Note: the PDK is modified. The flow below ran on IHP SG13G2 with a modified .lib file, in which the cells' delays, pin capacitances and power were randomly rescaled. The results are therefore not those of the original IHP SG13G2. The other PDK files (.lef, .gds, wire RC) are unchanged.

`src/rtl/fifo_param_pkg.sv`:
```
// Shared FIFO definitions: width helper, default geometries and the flag bundle.
// Imported by fifo_param and fifo_mem; holds no logic of its own.
package fifo_param_pkg;

   function automatic int clog2(input int value);
      int r;
      int v;
      r = 0;
      v = value - 1;
      while (v > 0) begin
         r = r + 1;
         v = v >> 1;
      end
      return r;
   endfunction

   localparam int DEF_DATA_WIDTH  = 8;
   localparam int DEF_DEPTH       = 16;
   localparam int UART_FIFO_WIDTH = 8;
   localparam int UART_FIFO_DEPTH = 16;
   localparam int GPIO_FIFO_WIDTH = 32;
   localparam int GPIO_FIFO_DEPTH = 8;

   typedef struct packed {
      logic empty;
      logic full;
      logic almost_empty;
      logic almost_full;
   } fifo_flags_t;

endpackage

```
`src/rtl/fifo_mem.sv`:
```
// FIFO storage array: one synchronous write port, one asynchronous read port.
// Contents are deliberately not reset; the pointer logic never exposes stale words.
module fifo_mem
   import fifo_param_pkg::*;
#(
   parameter int DATA_WIDTH = DEF_DATA_WIDTH,
   parameter int DEPTH      = DEF_DEPTH,
   parameter int ADDR_W     = clog2(DEPTH)
) (
   input  logic                  clk,
   input  logic                  we_i,
   input  logic [ADDR_W-1:0]     waddr_i,
   input  logic [DATA_WIDTH-1:0] wdata_i,
   input  logic [ADDR_W-1:0]     raddr_i,
   output logic [DATA_WIDTH-1:0] rdata_o
);

   logic [DATA_WIDTH-1:0] mem_q [DEPTH];

   always_ff @(posedge clk) begin
      if (we_i) begin
         mem_q[waddr_i] <= wdata_i;
      end
   end

   assign rdata_o = mem_q[raddr_i];

endmodule

```
`src/rtl/fifo_param.sv`:
```
// Single-clock FIFO with occupancy flags; registered or fall-through read, one-cycle write-to-visible latency.
// Writes to a full FIFO and reads from an empty one are dropped and flagged with one-cycle pulses.
module fifo_param
   import fifo_param_pkg::*;
#(
   parameter int DATA_WIDTH = DEF_DATA_WIDTH,
   parameter int DEPTH      = DEF_DEPTH,
   parameter int AF_LEVEL   = DEPTH - 2,
   parameter int AE_LEVEL   = 2,
   parameter int FWFT       = 0
) (
   input  logic                  clk,
   input  logic                  reset,
   input  logic                  writeEn,
   input  logic                  readEn,
   input  logic [DATA_WIDTH-1:0] dataIn,
   output logic [DATA_WIDTH-1:0] dataOut,
   output logic                  Empty,
   output logic                  Full,
   output logic                  AlmostEmpty,
   output logic                  AlmostFull,
   output logic [clog2(DEPTH):0] count,
   output logic                  Overflow,
   output logic                  Underflow
);

   localparam int ADDR_W = clog2(DEPTH);
   localparam int PTR_W  = ADDR_W + 1;
   localparam logic [PTR_W-1:0] FULL_CNT = PTR_W'(DEPTH);
   localparam logic [PTR_W-1:0] AF_CNT   = PTR_W'(AF_LEVEL);
   localparam logic [PTR_W-1:0] AE_CNT   = PTR_W'(AE_LEVEL);

   logic [PTR_W-1:0]      wptr_q, wptr_d;
   logic [PTR_W-1:0]      rptr_q, rptr_d;
   logic [DATA_WIDTH-1:0] dout_q, dout_d;
   logic                  ovf_q, ovf_d;
   logic                  udf_q, udf_d;
   logic [PTR_W-1:0]      occ;
   logic [DATA_WIDTH-1:0] rdata;
   logic                  rd_acc;
   logic                  wr_acc;
   fifo_flags_t           flags;

   // The extra pointer MSB distinguishes full from empty when the addresses match.
   assign occ = wptr_q - rptr_q;

   always_comb begin
      flags              = '0;
      flags.empty        = (occ == '0);
      flags.full         = (occ == FULL_CNT);
      flags.almost_empty = (occ <= AE_CNT);
      flags.almost_full  = (occ >= AF_CNT);
   end

   assign rd_acc = readEn && !flags.empty;
   assign wr_acc = writeEn && (!flags.full || rd_acc);

   always_comb begin
      wptr_d = wptr_q;
      rptr_d = rptr_q;
      dout_d = dout_q;
      ovf_d  = writeEn && !wr_acc;
      udf_d  = readEn && !rd_acc;
      if (wr_acc) begin
         wptr_d = wptr_q + PTR_W'(1);
      end
      if (rd_acc) begin
         rptr_d = rptr_q + PTR_W'(1);
      end
      // Fall-through mode tracks the head so the last shown word survives going empty.
      if (FWFT != 0) begin
         if (!flags.empty) begin
            dout_d = rdata;
         end
      end else if (rd_acc) begin
         dout_d = rdata;
      end
   end

   always_ff @(posedge clk or negedge reset) begin
      if (!reset) begin
         wptr_q <= '0;
         rptr_q <= '0;
         dout_q <= '0;
         ovf_q  <= 1'b0;
         udf_q  <= 1'b0;
      end else begin
         wptr_q <= wptr_d;
         rptr_q <= rptr_d;
         dout_q <= dout_d;
         ovf_q  <= ovf_d;
         udf_q  <= udf_d;
      end
   end

   fifo_mem #(
      .DATA_WIDTH (DATA_WIDTH),
      .DEPTH      (DEPTH),
      .ADDR_W     (ADDR_W)
   ) u_mem (
      .clk     (clk),
      .we_i    (wr_acc),
      .waddr_i (wptr_q[ADDR_W-1:0]),
      .wdata_i (dataIn),
      .raddr_i (rptr_q[ADDR_W-1:0]),
      .rdata_o (rdata)
   );

   assign dataOut     = ((FWFT != 0) && !flags.empty) ? rdata : dout_q;
   assign Empty       = flags.empty;
   assign Full        = flags.full;
   assign AlmostEmpty = flags.almost_empty;
   assign AlmostFull  = flags.almost_full;
   assign count       = occ;
   assign Overflow    = ovf_q;
   assign Underflow   = udf_q;

endmodule
```
`config.mk`:
```
export PLATFORM = ihp-sg13g2
export DESIGN_NAME = fifo_param
export DESIGN_NICKNAME = d
export VERILOG_FILES = /design/src/rtl/fifo_param_pkg.sv /design/src/rtl/fifo_mem.sv /design/src/rtl/fifo_param.sv
export SDC_FILE = /design/constraint.sdc
export NUM_CORES = 1
export LEC_CHECK = 0
export BUFFER_PORTS_ARGS = -buffer_cell sg13g2_buf_2
export CAP_MARGIN = 20
export CORE_MARGIN = 20
export CORE_UTILIZATION = 40
export CTS_BUF_LIST = sg13g2_buf_8
export CTS_CLUSTER_DIAMETER = 120
export CTS_CLUSTER_SIZE = 4
export DETAILED_ROUTE_END_ITERATION = 10
export LIB_FILES = /design/modified/sg13g2_stdcell_typ_1p20V_25C.lib
export PLACE_DENSITY = 0.59
export SYNTH_ARGS = -nofsm -noshare
export SYNTH_HDL_FRONTEND = slang
export SYNTH_SLANG_ARGS = --single-unit
```
`constraint.sdc`:
```
create_clock -name clk -period 2.6 [get_ports clk]
set_input_delay 0.78 -clock clk [delete_from_list [all_inputs] [get_ports clk]]
set_output_delay 0.78 -clock clk [all_outputs]
set_load 0.05 [all_outputs]
```
`ihp-sg13g2_excerpts/config.mk`:
```
# Excerpt of ihp-sg13g2/config.mk
# The design's config.mk overrides what is set with ?=.
export DONT_USE_CELLS += \
sg13g2_lgcp_1 \
sg13g2_sighold \
sg13g2_slgcp_1 \
sg13g2_dfrbp_2
export IO_PLACER_V ?= Metal2
export IO_PLACER_H ?= Metal3
export MIN_ROUTING_LAYER    ?= Metal2
export MAX_ROUTING_LAYER    ?= Metal5
```
`ihp-sg13g2_excerpts/tech.lef`:
```
# Excerpt of ihp-sg13g2/lef/sg13g2_tech.lef
LAYER Metal1
  TYPE ROUTING ;
  DIRECTION HORIZONTAL ;
  PITCH 0.42 ;
  WIDTH 0.16 ;
END Metal1
LAYER Metal2
  TYPE ROUTING ;
  DIRECTION VERTICAL ;
  PITCH 0.48 ;
  WIDTH 0.20 ;
END Metal2
LAYER Metal3
  TYPE ROUTING ;
  DIRECTION HORIZONTAL ;
  PITCH 0.42 ;
  WIDTH 0.20 ;
END Metal3
LAYER Metal4
  TYPE ROUTING ;
  DIRECTION VERTICAL ;
  PITCH 0.48 ;
  WIDTH 0.20 ;
END Metal4
LAYER Metal5
  TYPE ROUTING ;
  DIRECTION HORIZONTAL ;
  PITCH 0.42 ;
  WIDTH 0.20 ;
END Metal5
# Excerpt of ihp-sg13g2/lef/sg13g2_stdcell.lef
SITE CoreSite
  CLASS CORE ;
  SIZE 0.48 BY 3.78 ;
END CoreSite
```
`ihp-sg13g2_excerpts/setRC.tcl`:
```
# Excerpt of ihp-sg13g2/setRC.tcl
# Resistance in kohm and capacitance in pF, per um of wire. Final timing uses extracted values instead.
set_layer_rc -layer Metal2 -resistance 2.53519E-03 -capacitance 1.69121E-04
set_layer_rc -layer Metal3 -resistance 1.54329E-03 -capacitance 1.82832E-04
set_layer_rc -layer Metal4 -resistance 6.31424E-04 -capacitance 1.66454E-04
set_layer_rc -layer Metal5 -resistance 6.84051E-04 -capacitance 8.57431E-05
set_wire_rc -signal -resistance 2.07259E-03 -capacitance 1.73072E-04
set_wire_rc -clock -resistance 2.48603E-03 -capacitance 1.44812E-04
```
`ihp-sg13g2_excerpts/modified/cells.lib`:
```
/* Modified .lib (not the original IHP SG13G2 values) */
/* An excerpt, not the whole library; the values are the modified ones that the flow read. It holds,
   for a selection of cell families, the type with the most instances after synthesis of run 1. Some
   cells of the worst setup path after layout of run 1 are included. Delay tables are given for some
   arcs of that path, cut to the rows and columns near its slews and loads. Of an arc's conditions,
   only those that set its delay on the path are kept. The other tables are samples, cut to their
   first index points. Other cells, attributes and tables are omitted. */
/* /design/modified/sg13g2_stdcell_typ_1p20V_25C.lib (modified) */
library (sg13g2_stdcell_typ_1p20V_25C) {
  delay_model : table_lookup;
  capacitive_load_unit (1,pf);
  leakage_power_unit : "1pW";
  time_unit : "1ns";
  voltage_unit : "1V";
  nom_voltage : 1.2;
  power_lut_template (POWER_7x7ds1) {
    variable_1 : input_transition_time;
    variable_2 : total_output_net_capacitance;
  }
  lu_table_template (TIMING_DELAY_7x7ds1) {
    variable_1 : input_net_transition;
    variable_2 : total_output_net_capacitance;
  }
  power_lut_template (passive_POWER_7x1ds1) {
    variable_1 : input_transition_time;
  }
  cell (sg13g2_a21o_1) {
    area : 12.7008;
    pin (X) {
      direction : "output";
      function : "((A1*A2)+B1)";
      timing () {
        related_pin : "B1";
        timing_sense : positive_unate;
        timing_type : combinational;
        when : "(A1 * !A2)";
        cell_rise (TIMING_DELAY_7x7ds1) {
          index_1 ("0.0966, 0.174");
          index_2 ("0.0234, 0.039");
          values ( \
            "0.125386, 0.160545", \
            "0.144489, 0.179664" \
          );
        }
      }
    }
    pin (A1) {
      direction : "input";
      capacitance : 0.00279911;
    }
    pin (A2) {
      direction : "input";
      capacitance : 0.00289156;
    }
    pin (B1) {
      direction : "input";
      capacitance : 0.00271058;
    }
  }
  cell (sg13g2_a21oi_1) {
    area : 9.072;
    cell_leakage_power : 61.8176;
    pin (Y) {
      direction : "output";
      function : "!((A1*A2)+B1)";
    }
    pin (A1) {
      direction : "input";
      capacitance : 0.00310434;
    }
    pin (A2) {
      direction : "input";
      capacitance : 0.00314097;
    }
    pin (B1) {
      direction : "input";
      capacitance : 0.00296464;
    }
  }
  cell (sg13g2_and2_1) {
    area : 9.072;
    cell_leakage_power : 104.584;
    pin (X) {
      direction : "output";
      function : "(A*B)";
      timing () {
        related_pin : "B";
        timing_sense : positive_unate;
        timing_type : combinational;
        cell_fall (TIMING_DELAY_7x7ds1) {
          index_1 ("0.174, 0.3294");
          index_2 ("0.001, 0.0234");
          values ( \
            "0.0942724, 0.140292", \
            "0.120285, 0.169017" \
          );
        }
      }
    }
    pin (A) {
      direction : "input";
      capacitance : 0.00353416;
    }
    pin (B) {
      direction : "input";
      capacitance : 0.00352521;
    }
  }
  cell (sg13g2_buf_1) {
    area : 7.2576;
    cell_leakage_power : 59.5712;
    pin (X) {
      direction : "output";
      function : "A";
      internal_power () {
        related_pin : "A";
        rise_power (POWER_7x7ds1) {
          index_1 ("0.0186, 0.0966, 0.174");
          index_2 ("0.001, 0.0234, 0.039");
          values ( \
            "0.00691445, 0.00741055, 0.00739781", \
            "0.00658609, 0.00699272, 0.00708565", \
            "0.00663206, 0.00693036, 0.00694079" \
          );
        }
      }
    }
    pin (A) {
      direction : "input";
      capacitance : 0.00287451;
    }
  }
  cell (sg13g2_buf_2) {
    area : 9.072;
    pin (X) {
      direction : "output";
      function : "A";
      timing () {
        related_pin : "A";
        timing_sense : positive_unate;
        timing_type : combinational;
        cell_fall (TIMING_DELAY_7x7ds1) {
          index_1 ("0.0186, 0.0966");
          index_2 ("0.0468, 0.078, 0.1296");
          values ( \
            "0.0710894, 0.0914695, 0.124807", \
            "0.0928864, 0.113316, 0.146633" \
          );
        }
      }
    }
    pin (A) {
      direction : "input";
      capacitance : 0.00332646;
    }
  }
  cell (sg13g2_dfrbpq_1) {
    area : 48.9888;
    cell_leakage_power : 342.046;
    pin (Q) {
      direction : "output";
      function : "IQ";
      timing () {
        related_pin : "CLK";
        timing_sense : non_unate;
        timing_type : rising_edge;
        cell_rise (TIMING_DELAY_7x7ds1) {
          index_1 ("0.0186, 0.0966");
          index_2 ("0.039, 0.0648, 0.108");
          values ( \
            "0.203951, 0.259291, 0.351339", \
            "0.233413, 0.288477, 0.380586" \
          );
        }
      }
    }
    pin (CLK) {
      direction : "input";
      capacitance : 0.00332362;
      internal_power () {
        rise_power (passive_POWER_7x1ds1) {
          index_1 ("0.0186, 0.0966");
          values ( \
            "0.00718042, 0.00692933" \
          );
        }
      }
    }
    pin (D) {
      direction : "input";
      capacitance : 0.00170354;
    }
    pin (RESET_B) {
      direction : "input";
      capacitance : 0.00610399;
    }
    ff (IQ,IQN) {
      clear : "RESET_B'";
      clocked_on : "CLK";
      next_state : "D";
    }
  }
  cell (sg13g2_inv_1) {
    area : 5.4432;
    cell_leakage_power : 59.223;
    pin (Y) {
      direction : "output";
      function : "!(A)";
      timing () {
        related_pin : "A";
        timing_sense : negative_unate;
        timing_type : combinational;
        cell_rise (TIMING_DELAY_7x7ds1) {
          index_1 ("0.0186, 0.0966, 0.174");
          index_2 ("0.001, 0.0234, 0.039");
          values ( \
            "0.0172743, 0.0713134, 0.107635", \
            "0.0334601, 0.106998, 0.144767", \
            "0.0415458, 0.135265, 0.177439" \
          );
        }
      }
    }
    pin (A) {
      direction : "input";
      capacitance : 0.0040431;
    }
  }
  cell (sg13g2_mux2_1) {
    area : 18.144;
    cell_leakage_power : 160.12;
    pin (X) {
      direction : "output";
      function : "(!S*A0)+(S*A1)";
      timing () {
        related_pin : "A0";
        timing_sense : positive_unate;
        timing_type : combinational;
        cell_rise (TIMING_DELAY_7x7ds1) {
          index_1 ("0.0186, 0.0966");
          index_2 ("0.001, 0.0234, 0.039");
          values ( \
            "0.0451022, 0.0854183, 0.11076", \
            "0.0653764, 0.105882, 0.131279" \
          );
        }
      }
      internal_power () {
        related_pin : "S";
        rise_power (POWER_7x7ds1) {
          index_1 ("0.0186, 0.0966, 0.174");
          index_2 ("0.001, 0.0234");
          values ( \
            "0.0110737, 0.011538", \
            "0.0109622, 0.011403", \
            "0.0109242, 0.0112786" \
          );
        }
      }
    }
    pin (A0) {
      direction : "input";
      capacitance : 0.00411521;
    }
    pin (A1) {
      direction : "input";
      capacitance : 0.00426922;
    }
    pin (S) {
      direction : "input";
      capacitance : 0.00747446;
    }
  }
  cell (sg13g2_nand2_1) {
    area : 7.2576;
    cell_leakage_power : 87.7452;
    pin (Y) {
      direction : "output";
      function : "!(A*B)";
    }
    pin (A) {
      direction : "input";
      capacitance : 0.00288593;
    }
    pin (B) {
      direction : "input";
      capacitance : 0.00297812;
    }
  }
  cell (sg13g2_nand4_1) {
    area : 10.8864;
    pin (Y) {
      direction : "output";
      function : "!(A*B*C*D)";
      timing () {
        related_pin : "C";
        timing_sense : negative_unate;
        timing_type : combinational;
        cell_fall (TIMING_DELAY_7x7ds1) {
          index_1 ("0.0186, 0.0966");
          index_2 ("0.001, 0.0234, 0.039");
          values ( \
            "0.0490976, 0.159411, 0.235365", \
            "0.0650008, 0.178003, 0.254216" \
          );
        }
      }
    }
    pin (A) {
      direction : "input";
      capacitance : 0.00287103;
    }
    pin (B) {
      direction : "input";
      capacitance : 0.00301034;
    }
    pin (C) {
      direction : "input";
      capacitance : 0.00302907;
    }
    pin (D) {
      direction : "input";
      capacitance : 0.00299934;
    }
  }
  cell (sg13g2_nor2_1) {
    area : 7.2576;
    cell_leakage_power : 59.7049;
    pin (Y) {
      direction : "output";
      function : "!(A+B)";
    }
    pin (A) {
      direction : "input";
      capacitance : 0.00288865;
    }
    pin (B) {
      direction : "input";
      capacitance : 0.00277311;
    }
  }
  cell (sg13g2_nor2b_1) {
    area : 9.072;
    pin (Y) {
      direction : "output";
      function : "!(A+!B_N)";
      timing () {
        related_pin : "B_N";
        timing_sense : positive_unate;
        timing_type : combinational;
        cell_rise (TIMING_DELAY_7x7ds1) {
          index_1 ("0.0966, 0.174, 0.3294");
          index_2 ("0.001, 0.0234, 0.039");
          values ( \
            "0.0832889, 0.187218, 0.258374", \
            "0.100321, 0.204394, 0.275524", \
            "0.124551, 0.229252, 0.300548" \
          );
        }
      }
    }
    pin (A) {
      direction : "input";
      capacitance : 0.00277731;
    }
    pin (B_N) {
      direction : "input";
      capacitance : 0.00215263;
    }
  }
  cell (sg13g2_o21ai_1) {
    area : 9.072;
    cell_leakage_power : 141.837;
    pin (Y) {
      direction : "output";
      function : "!((A1+A2)*B1)";
      timing () {
        related_pin : "A1";
        timing_sense : negative_unate;
        timing_type : combinational;
        cell_rise (TIMING_DELAY_7x7ds1) {
          index_1 ("0.0186, 0.0966, 0.174");
          index_2 ("0.001, 0.0234, 0.039");
          values ( \
            "0.043447, 0.145358, 0.21514", \
            "0.0619764, 0.166421, 0.236387", \
            "0.0740246, 0.184447, 0.254669" \
          );
        }
      }
    }
    pin (A1) {
      direction : "input";
      capacitance : 0.00418072;
    }
    pin (A2) {
      direction : "input";
      capacitance : 0.00414234;
    }
    pin (B1) {
      direction : "input";
      capacitance : 0.00397994;
    }
  }
  cell (sg13g2_or4_1) {
    area : 14.5152;
    cell_leakage_power : 94.3228;
    pin (X) {
      direction : "output";
      function : "(A+B+C+D)";
      timing () {
        related_pin : "C";
        timing_sense : positive_unate;
        timing_type : combinational;
        cell_rise (TIMING_DELAY_7x7ds1) {
          index_1 ("0.0966, 0.174");
          index_2 ("0.001, 0.0234");
          values ( \
            "0.0760491, 0.126169", \
            "0.0954252, 0.146489" \
          );
        }
      }
    }
    pin (A) {
      direction : "input";
      capacitance : 0.00315718;
    }
    pin (B) {
      direction : "input";
      capacitance : 0.00304652;
    }
    pin (C) {
      direction : "input";
      capacitance : 0.00300656;
    }
    pin (D) {
      direction : "input";
      capacitance : 0.00290639;
    }
  }
  cell (sg13g2_tiehi) {
    area : 7.2576;
    cell_leakage_power : 55.1628;
    pin (L_HI) {
      direction : "output";
      function : "1";
    }
  }
  cell (sg13g2_xnor2_1) {
    area : 14.5152;
    cell_leakage_power : 183.081;
    pin (Y) {
      direction : "output";
      function : "!(A^B)";
      timing () {
        related_pin : "A";
        timing_sense : non_unate;
        timing_type : combinational;
        cell_rise (TIMING_DELAY_7x7ds1) {
          index_1 ("0.0186, 0.0966, 0.174");
          index_2 ("0.001, 0.0234");
          values ( \
            "0.0380773, 0.13049", \
            "0.0573565, 0.153008", \
            "0.069333, 0.172457" \
          );
        }
      }
    }
    pin (A) {
      direction : "input";
      capacitance : 0.0053407;
    }
    pin (B) {
      direction : "input";
      capacitance : 0.00483389;
    }
  }
}
```
Results with the modified .lib:
# Cells and area after synthesis of run 1, for the excerpt's cell types
# cell_type n area_um2
set synth_cell_usage {}
lappend synth_cell_usage {dfrbpq_1 148 7250.3}
lappend synth_cell_usage {mux2_1 136 2467.6}
lappend synth_cell_usage {buf_1 28 203.2}
lappend synth_cell_usage {a21oi_1 15 136.1}
lappend synth_cell_usage {nand2_1 13 94.3}
lappend synth_cell_usage {o21ai_1 10 90.7}
lappend synth_cell_usage {nor2_1 9 65.3}
lappend synth_cell_usage {xnor2_1 8 116.1}
lappend synth_cell_usage {nor2b_1 8 72.6}
lappend synth_cell_usage {nand4_1 7 76.2}
lappend synth_cell_usage {and2_1 6 54.4}
lappend synth_cell_usage {buf_2 6 54.4}
lappend synth_cell_usage {a21o_1 4 50.8}
lappend synth_cell_usage {inv_1 3 16.3}
lappend synth_cell_usage {or4_1 2 29.0}
lappend synth_cell_usage {tiehi 1 7.3}
lappend synth_cell_usage {{types not in the excerpt (14)} 108 2487.5}
lappend synth_cell_usage {total 512 13272.3}

# Worst setup path after layout of run 1, arc by arc
# With extracted wires. A load is pins plus wire; the timer also models wire resistance, so a delay can differ from the table's value at that load.
dict set report layout_path_start {
  path_type {flip-flop to output port}
  launch_clock_arrival_ns 0.1740
}
# cell_type pins edges input_wire_delay_ns in_slew_ns load_pF arc_delay_ns
set layout_arcs {}
lappend layout_arcs {dfrbpq_1 {CLK -> Q} {rise -> rise} 0.0000 0.0163 0.0611 0.2497}
lappend layout_arcs {nor2b_1 {B_N -> Y} {rise -> rise} 0.0004 0.1938 0.0160 0.1730}
lappend layout_arcs {a21o_1 {B1 -> X} {rise -> rise} 0.0001 0.1171 0.0313 0.1481}
lappend layout_arcs {or4_1 {C -> X} {rise -> rise} 0.0002 0.1096 0.0037 0.0854}
lappend layout_arcs {nand4_1 {C -> Y} {rise -> fall} 0.0000 0.0236 0.0343 0.2134}
lappend layout_arcs {and2_1 {B -> X} {fall -> fall} 0.0004 0.2442 0.0087 0.1222}
lappend layout_arcs {buf_2 {A -> X} {fall -> fall} 0.0001 0.0328 0.0534 0.0787}
dict set report layout_path_end {
  arrival_ns 1.2467
  required_ns 1.8200
  setup_slack_ns 0.5733
}

Results with the modified .lib:
==> run metrics, run 1 <==
Final Util 47.4%; RSZ-0062 raised after global routing no; simple-gate share of the synthesized area 5.26%; Pleak 1050 nW; achievable frequency 0.493 GHz; Taps Inserted 0; CTS resizes 0; hold depth 1; DP Worst Slack 0.768 ns; FP Rows 47; Gate Count Post-Synth 512; mapped cell area 0.0133 mm2; CTS buffer count 49; Sw Share 32.0%; syn_area_per_cell 25.9 um2; Gate power share 39.4%; Cell Pwr Density 651 mW/mm2; Clock transition at path regs 0.02 ns; flip-flop and latch count after synthesis 148; Critical Setup Path Class reg2out; die area 0.0494 mm2; Reg power frac 35.3%; first-pass GRT wire length 36500 um; Root Driver buf_8; Routed Metal2 length 12500 um; initial DRC count 199; final slew viol count 0; Vias/cell 6.18; WP data required 1.82 ns; YS warnings 1; setup bufs post-CTS 0; Critical Path AT 1.25 ns; CP endpoint kind primary output; IR Drop Worst-Case VDD 24.6 mV; Metal4 Routed Length 345 um; CTS Sinks 148; Hold WS 0.221 ns; htree depth 5; CTS tree done; largest family of logic cells by synthesized area multiplexers; vias in the first global route 4817; failing checks max-fanout violations; Slew HR 73.9%; mux cell area share after synthesis 30.1%; Detail Route Antenna Nets 0; Slew @ Worst Pin 0.654 ns; DRT Wirelength 23800 um; status finished, violations left; global route overflow 0; xor/xnor share of the synthesized area 1.75%; total power 9.98 mW; setup ws final 0.573 ns; Hold Fails Final Rpt 0; skew final 0.00331 ns; wire per inst 33.1 um; final net count 720; post-synthesis compound-gate area fraction 2.86%; worst-path fanout max 8; dpl hpwl 16500 um; NetSw 3.19 mW; antenna violations before repair 0; core area 0.0323 mm2; Critical Path Source Type flip-flop; Final period util 77.9%; # port buffers 30; DIE WIDTH 222 um; power share of the clock group 25.4%; final routed DRC violation total 0; Die Y-Extent 222 um; Setup violations, final 0; # hold bufs at CTS 0; depth of the most critical reg-to-reg path 6; Metal3 wire len 10900 um; cell internal pwr 6.79 mW; routability cong. 0.471; max-fanout violation count 1; vias 4439; starting density of the core 41.1%; max-capacitance violation count 0; fraction of layout cells with a size suffix above 1 12.3%; register area share after synthesis 54.6%; Synth cell types 30; Hold Crit Class reg2reg; deepest clock path buffer count 3; Worst-Skew Late Latency 0.17 ns; Tot GR Track Use 6.64%; setup TNS 0 ns; area grow syn2layout 15.5%; min cycle time layout 2.03 ns; ant diodes 0; pin count of the biggest net entering global routing 17; DR pass1 iterations 4; num ports 31
[synth_stat cells]
master	count	share of area [%]
dfrbpq_1	148	55
mux2_1	136	19
mux4_1	40	11
buf_1	28	1.5
a21oi_1	15	1.0
buf_4	14	1.5
nand2_1	13	0.71
nand3_1	11	0.75
buf_8	10	1.8
o21ai_1	10	0.68
nor2_1	9	0.49
nor2b_1	8	0.55
xnor2_1	8	0.87
xor2_1	8	0.87
a21oi_2	7	0.77
nand4_1	7	0.57
and2_1	6	0.41
buf_2	6	0.41
nand2b_1	6	0.41
a21o_1	4	0.38
nand3b_1	4	0.38
inv_1	3	0.12
and3_1	2	0.19
nor4_1	2	0.16
or4_1	2	0.22
and4_1	1	0.11
nand2b_2	1	0.11
nor3_2	1	0.12
or2_1	1	0.068
tiehi	1	0.055
[worst max-delay path: stages (launching register included)]
cell and delay, ns:
dfrbpq_1 0.25, nor2b_1 0.17, a21o_1 0.15, or4_1 0.09, nand4_1 0.21, and2_1 0.12, buf_2 0.08
[sequential cells by signal, indices dropped and copies added, names as in the netlist]
name	cells
Overflow	1
Underflow	1
dataOut	8
rptr_q	5
u_mem.mem_q	128
wptr_q	5
[area by class of cell]
| type | count | area [um2] |
|---|---|---|
| Sequential cell | 148 | 7250 |
| Clock inverter | 12 | 65.3 |
| Inverter | 3 | 16.3 |
| Fill cell | 1807 | 17000 |
| Multi-Input combinational cell | 302 | 5300 |
| Timing Repair Buffer | 76 | 606 |
| Clock buffer | 49 | 1160 |
| Tie cell | 128 | 929 |
[cell families (layout without fill, tap and decap cells)]
kind of cell           Yosys count  count (layout)
AO/OA/AOI/OAI                   36              36
other                            1             128
multiplexers                   176             176
XOR/XNOR                        16              16
flip-flops                     148             148
AND/OR/NAND/NOR                 74              74
buffers and inverters           61             140
[power groups by stage]
stage               sequential, mW  clock (mW)  combinational, mW
finish                        3.52        2.53               3.93
global route                  3.61        2.67               4.20
CTS                           3.53        2.55               3.96
detailed placement            3.53           0               3.93
global placement              3.50           0               3.89
floorplan                     3.45           0               3.31
[cell usage in the layout, fill, tap and decap left out, types with 2 or more instances in the layout]
cell	Yosys	layout
xnor2_1	8	8
dfrbpq_1	148	148
o21ai_1	10	10
nor4_1	2	2
nand4_1	7	7
nor2b_1	8	8
a21oi_1	15	15
and2_1	6	6
or4_1	2	2
buf_2	6	30
nand3b_1	4	4
nand3_1	11	11
a21oi_2	7	7
inv_1	3	15
buf_8	10	49
and3_1	2	2
mux2_1	136	136
nor2_1	9	9
xor2_1	8	8
a21o_1	4	4
nand2_1	13	13
tiehi	1	128
nand2b_1	6	6
mux4_1	40	40
buf_1	28	46
[layer usage]
| layer | share of wire [%] | global-route usage, % | up-vias |
|---|---|---|---|
| Metal5 | 0.025 | 0 | - |
| Metal4 | 1.5 | 0.117 | 2 |
| Metal3 | 46 | 11.0 | 74 |
| Metal2 | 53 | 16.0 | 2071 |
| Metal1 | - | - | 2292 |
[through the flow]
stage | cells | cell area [um2]
after floorplan | 639 | 14200
after global placement | 657 | 14100
after detailed placement | 657 | 14100
after CTS | 718 | 15300
after global routing | 718 | 15300
final | 718 | 15300
[path summary, 6_finish.rpt]
check                           start           endpoint  slack, ns
setup / recovery            rptr_q[2]              Empty       0.57
hold / removal             dataOut[5]         dataOut[5]       0.22
setup reg to reg            rptr_q[2]  u_mem.mem_q[6][5]       0.89
hold reg to reg            dataOut[5]         dataOut[5]       0.22
max in group asynchronous       reset         dataOut[6]       1.48
min in group asynchronous       reset         dataOut[1]       0.79
No activity file was read; power rests on OpenSTA's default activity.
==> inputs of run 2 (changes only) <==
- clock period: 2.6 -> 1.9 ns (I/O delays scaled with it)
Results with the modified .lib:
==> run 2 against run 1 <==
Effect of this change: the run still ends with max-fanout violations unresolved; first-iteration DRC count down 16%; global-route usage down 0.29 points; combinational power up 38%; via count down 0.36%; wire length down 3.7%; clock skew about the same; critical endpoint is now AlmostEmpty.
==> run metrics, run 2 (synthesis results as in run 1) <==
status finished, violations left; failing checks max-fanout violations; setup TNS 0 ns; multi-input logic area 0.00530 mm2; Final Non-Filler Cells 729; Vias/cell 6.07; global route overflow 0; Hold Fails Final Rpt 0; Setup violations, final 0; Final period util 91.7%; min cycle time layout 1.74 ns; pin count of the biggest net entering global routing 17; Pleak 1040 nW; Slew @ Worst Pin 0.355 ns; routability cong. 0.468; # port buffers 30; Reg power frac 35.2%; starting density of the core 41.1%; FP Rows 47; skew final 0.00290 ns; # hold bufs at CTS 0; Fillers 1790; setup bufs post-CTS 0; CTS Sinks 148; Taps Inserted 0; area grow syn2layout 16.1%; Slew HR 85.8%; Critical Setup Path Class reg2out; Root Driver buf_8; Sw Share 31.9%; num ports 31; Worst-Skew Late Latency 0.17 ns; CP Buf/Inv Count 2; fraction of layout cells with a size suffix above 1 12.3%; die area 0.0494 mm2; max-capacitance violation count 0; worst stage delay on the critical path 0.19 ns; CP endpoint kind primary output; RSZ-0062 raised after global routing no; most used cell, CP a21oi_1; Critical Path Source Type flip-flop; Biggest register u_mem.mem_q; DR pass1 iterations 4; core area 0.0323 mm2; commonest non-fill, non-tap cell in the layout dfrbpq_1; Hold Crit Class reg2reg; NetSw 4.36 mW; WP data required 1.33 ns; Gate power share 39.6%; power share of the clock group 25.3%; antenna violations before repair 0; CTS tree done; max-fanout violation count 1; initial DRC count 168; Die Y-Extent 222 um; Clock transition at path regs 0.01 ns; htree depth 5; dpl hpwl 16700 um; first-pass GRT wire length 34600 um; Hold WS 0.220 ns; wire per inst 31.4 um; Cell Pwr Density 886 mW/mm2; Largest register FFs 128; CTS resizes 0; vias in the first global route 4924; Tot GR Track Use 6.35%; slowest cell on the critical path dfrbpq_1; CTS buffer count 49; final slew viol count 0; most frequent cells in the layout 148 x dfrbpq_1, 136 x mux2_1, 128 x tiehi, 55 x buf_1, 49 x buf_8; deepest clock path buffer count 3; final net count 731; Top delay family on crit path simple AND/OR/NAND/NOR gates; Critical Path AT 1.17 ns; cell internal pwr 9.30 mW; Detail Route Antenna Nets 0; final routed DRC violation total 0; Cell Chain, Critical Path nor2b_1, a21oi_1, nand3_1, a21oi_1, xnor2_1, inv_1, nor4_1, buf_2; Sequential Area 0.00725 mm2; vias 4423; DRT Wirelength 22900 um; worst-path fanout max 8; DIE WIDTH 222 um; ant diodes 0; achievable frequency 0.574 GHz; IR Drop Worst-Case VDD 8.62 mV; Cells after DPL 668
run 2: through the flow:
| stage | util, % | total power [mW] | instance area [um2] | setup WS (ns) |
|---|---|---|---|---|
| after floorplan | - | 9.25 | 14200 | 0.0313 |
| after global placement | 43.9 | 10.1 | 14200 | 0.402 |
| after detailed placement | 43.9 | 10.2 | 14200 | 0.348 |
| after CTS | 47.7 | 13.7 | 15400 | 0.154 |
| after global routing | 47.7 | 14.3 | 15400 | 0.0346 |
| final | 47.7 | 13.7 | 15400 | 0.158 |
run 2: power by group through the flow:
stage,Combinational (mW),Sequential (mW),Clock (mW)
2_1_floorplan,4.53,4.72,0
3_3_place_gp,5.36,4.78,0
3_5_place_dp,5.42,4.82,0
4_1_cts,5.45,4.81,3.48
5_1_grt,5.75,4.92,3.63
6_report,5.41,4.80,3.45
run 2: routing by layer:
metal | up-vias | routed length, um | track usage [%]
Metal1 | 2313 | - | -
Metal4 | 2 | 231 | 0
Metal5 | - | 4 | 0
Metal2 | 2067 | 11600 | 14.5
Metal3 | 41 | 11100 | 11.2
run 2: area by class of cell:
type | instances | share of cell area, %
Clock buffer | 49 | 7.50
Sequential cell | 148 | 47.1
Timing Repair Buffer | 87 | 4.47
Inverter | 3 | 0.106
Clock inverter | 12 | 0.424
Tie cell | 128 | 6.03
Multi-Input combinational cell | 302 | 34.4
run 2: path summary, 6_finish.rpt:
path / startpoint / to / slack (ns) / depth (start not counted)
min in group asynchronous: reset / dataOut[1] / 0.60 / 1
worst min-delay path: dataOut[5] / dataOut[5] / 0.22 / 1
worst max register to register: wptr_q[1] / u_mem.mem_q[13][7] / 0.34 / 8
max in group asynchronous: reset / dataOut[5] / 0.97 / 3
worst max-delay path: rptr_q[2] / AlmostEmpty / 0.16 / 8
worst min register to register: dataOut[5] / dataOut[5] / 0.22 / 1
==> inputs of run 3 (changes only) <==
- REMOVE_ABC_BUFFERS: default -> 1
Results with the modified .lib:
==> run 3 against run 2 <==
Effect of this change: the flow still finishes with violations (max-fanout violations); clock skew increased by 0.0076 ns; final cell count increased by 0.27%; non-clock buffer count increased by 2; final area increased by 0.15%; sequential cell count unchanged; power decreased by 0.20%.
==> run metrics, run 3 (synthesis results as in run 1) <==
Setup violations, final 0; final instance area 0.0154 mm2; NetSw 4.32 mW; terminus of the critical flop-to-flop path u_mem.mem_q[1][2]; Critical Path Source Type flip-flop; Cell Chain, Critical Path nand2b_2, nor3_2, or4_1, nand4_1, and2_1, buf_2; worst stage delay on the critical path 0.20 ns; area grow syn2layout 16.3%; Die Y-Extent 222 um; failing checks max-fanout violations; first-pass GRT wire length 36500 um; Clock transition at path regs 0.01 ns; RSZ-0062 raised after global routing no; placed instance area 0.0142 mm2; Vias/cell 6.02; DP Worst Slack 0.373 ns; Critical Path AT 1.14 ns; CP endpoint kind primary output; starting density of the core 41.1%; final net count 733; vias in the first global route 4901; worst-path fanout max 7; dpl hpwl 16900 um; FP Rows 47; ant diodes 0; Gate power share 39.3%; Tot GR Track Use 6.72%; Taps Inserted 0; Reg2Reg Launch Point rptr_q[1]; Final period util 89.9%; Final Util 47.7%; Slew HR 84.9%; Worst-Skew Late Latency 0.18 ns; final routed DRC violation total 0; Top delay family on crit path simple AND/OR/NAND/NOR gates; core area 0.0323 mm2; vias 4401; IR Drop Worst-Case VDD 12.2 mV; Slew @ Worst Pin 0.380 ns; min cycle time layout 1.71 ns; DRT Wirelength 23800 um; Cell Pwr Density 883 mW/mm2; CTS Sinks 148; achievable frequency 0.585 GHz; Largest register FFs 128; # hold bufs at CTS 0; max-fanout violation count 1; status finished, violations left; slowest cell on the critical path nand4_1; Pleak 1040 nW; DR pass1 iterations 4; Sw Share 31.7%; DIE WIDTH 222 um; wire per inst 32.6 um; cell internal pwr 9.31 mW; die area 0.0494 mm2; Reg power frac 35.4%; Critical Setup Path Class reg2out; most frequent cells in the layout 148 x dfrbpq_1, 136 x mux2_1, 128 x tiehi, 52 x buf_1, 49 x buf_8; WP data required 1.33 ns; depth of the most critical reg-to-reg path 9; initial DRC count 165; pin count of the biggest net entering global routing 17; hold depth 1; # port buffers 30; Root Driver buf_8; antenna violations before repair 0; htree depth 5; Hold Fails Final Rpt 0; setup ws final 0.191 ns; R2R Setup Slk 0.43 ns; CTS resizes 0; fraction of layout cells with a size suffix above 1 13.0%; final slew viol count 0; deepest clock path buffer count 3; Fillers 1799; routability cong. 0.471; CP Buf/Inv Count 1; Min-Delay Startpoint dataOut[7]; Worst Hold Path EP dataOut[7]; Biggest register u_mem.mem_q; skew final 0.0105 ns; num ports 31; commonest non-fill, non-tap cell in the layout dfrbpq_1; CTS buffer count 49; power share of the clock group 25.4%; CTS tree done; Detail Route Antenna Nets 0; global route overflow 0; Hold Crit Class reg2reg; setup bufs post-CTS 0; max-capacitance violation count 0
-- run 3: worst reg2reg max path, stage delays in order (launching register included) --
cell and delay (ns):
dfrbpq_1 0.15, buf_1 0.11, nand2b_1 0.07, nand2_1 0.07, nor4_1 0.26, and2_1 0.21, buf_1 0.12, buf_1 0.07
a21oi_2 0.20, mux2_1 0.11
-- run 3: area by class of cell --
cell class | instances | area (um2) | area share (%)
inverter | 3 | 16.3 | 0.106
sequential | 148 | 7250 | 47.0
timing repair buffer | 89 | 713 | 4.62
tie | 128 | 929 | 6.02
clock inverter | 12 | 65.3 | 0.423
multi-input combinational | 302 | 5300 | 34.4
clock buffer | 49 | 1160 | 7.49
-- run 3: worst max path at each step --
| stage | depth (start not counted) | from | end |
|---|---|---|---|
| after floorplan | 4 | rptr_q[0] | Full |
| after global placement | 6 | wptr_q[0] | Empty |
| after detailed placement | 6 | wptr_q[0] | Empty |
| after CTS | 6 | wptr_q[0] | Empty |
| after global routing | 8 | wptr_q[2] | AlmostEmpty |
| final | 6 | wptr_q[0] | Empty |
-- run 3: per-layer routing --
metal	track usage, %	vias to the layer above	wire (um)
Metal3	11.6	56	11400
Metal5	0	-	0
Metal4	0.279	0	415
Metal1	-	2321	-
Metal2	15.4	2024	12000
-- run 3: per-stage QoR --
step / power, mW / TNS, ns / hold WS (ns) / instances
global route: 14.3 / 0 / 0.230 / 731
detailed placement: 10.2 / 0 / 0.220 / 670
finish: 13.6 / 0 / 0.220 / 731
floorplan: 9.04 / -150.70 / 0.207 / 581
global placement: 10.1 / 0 / 0.219 / 670
CTS: 13.7 / 0 / 0.224 / 731
-- run 3: power by group through the flow --
stage	logic (mW)	clock network (mW)	registers, mW
floorplan	3.93	0	5.11
global placement	5.30	0	4.81
detailed placement	5.36	0	4.85
CTS	5.39	3.49	4.84
global route	5.71	3.63	4.95
finish	5.35	3.46	4.82
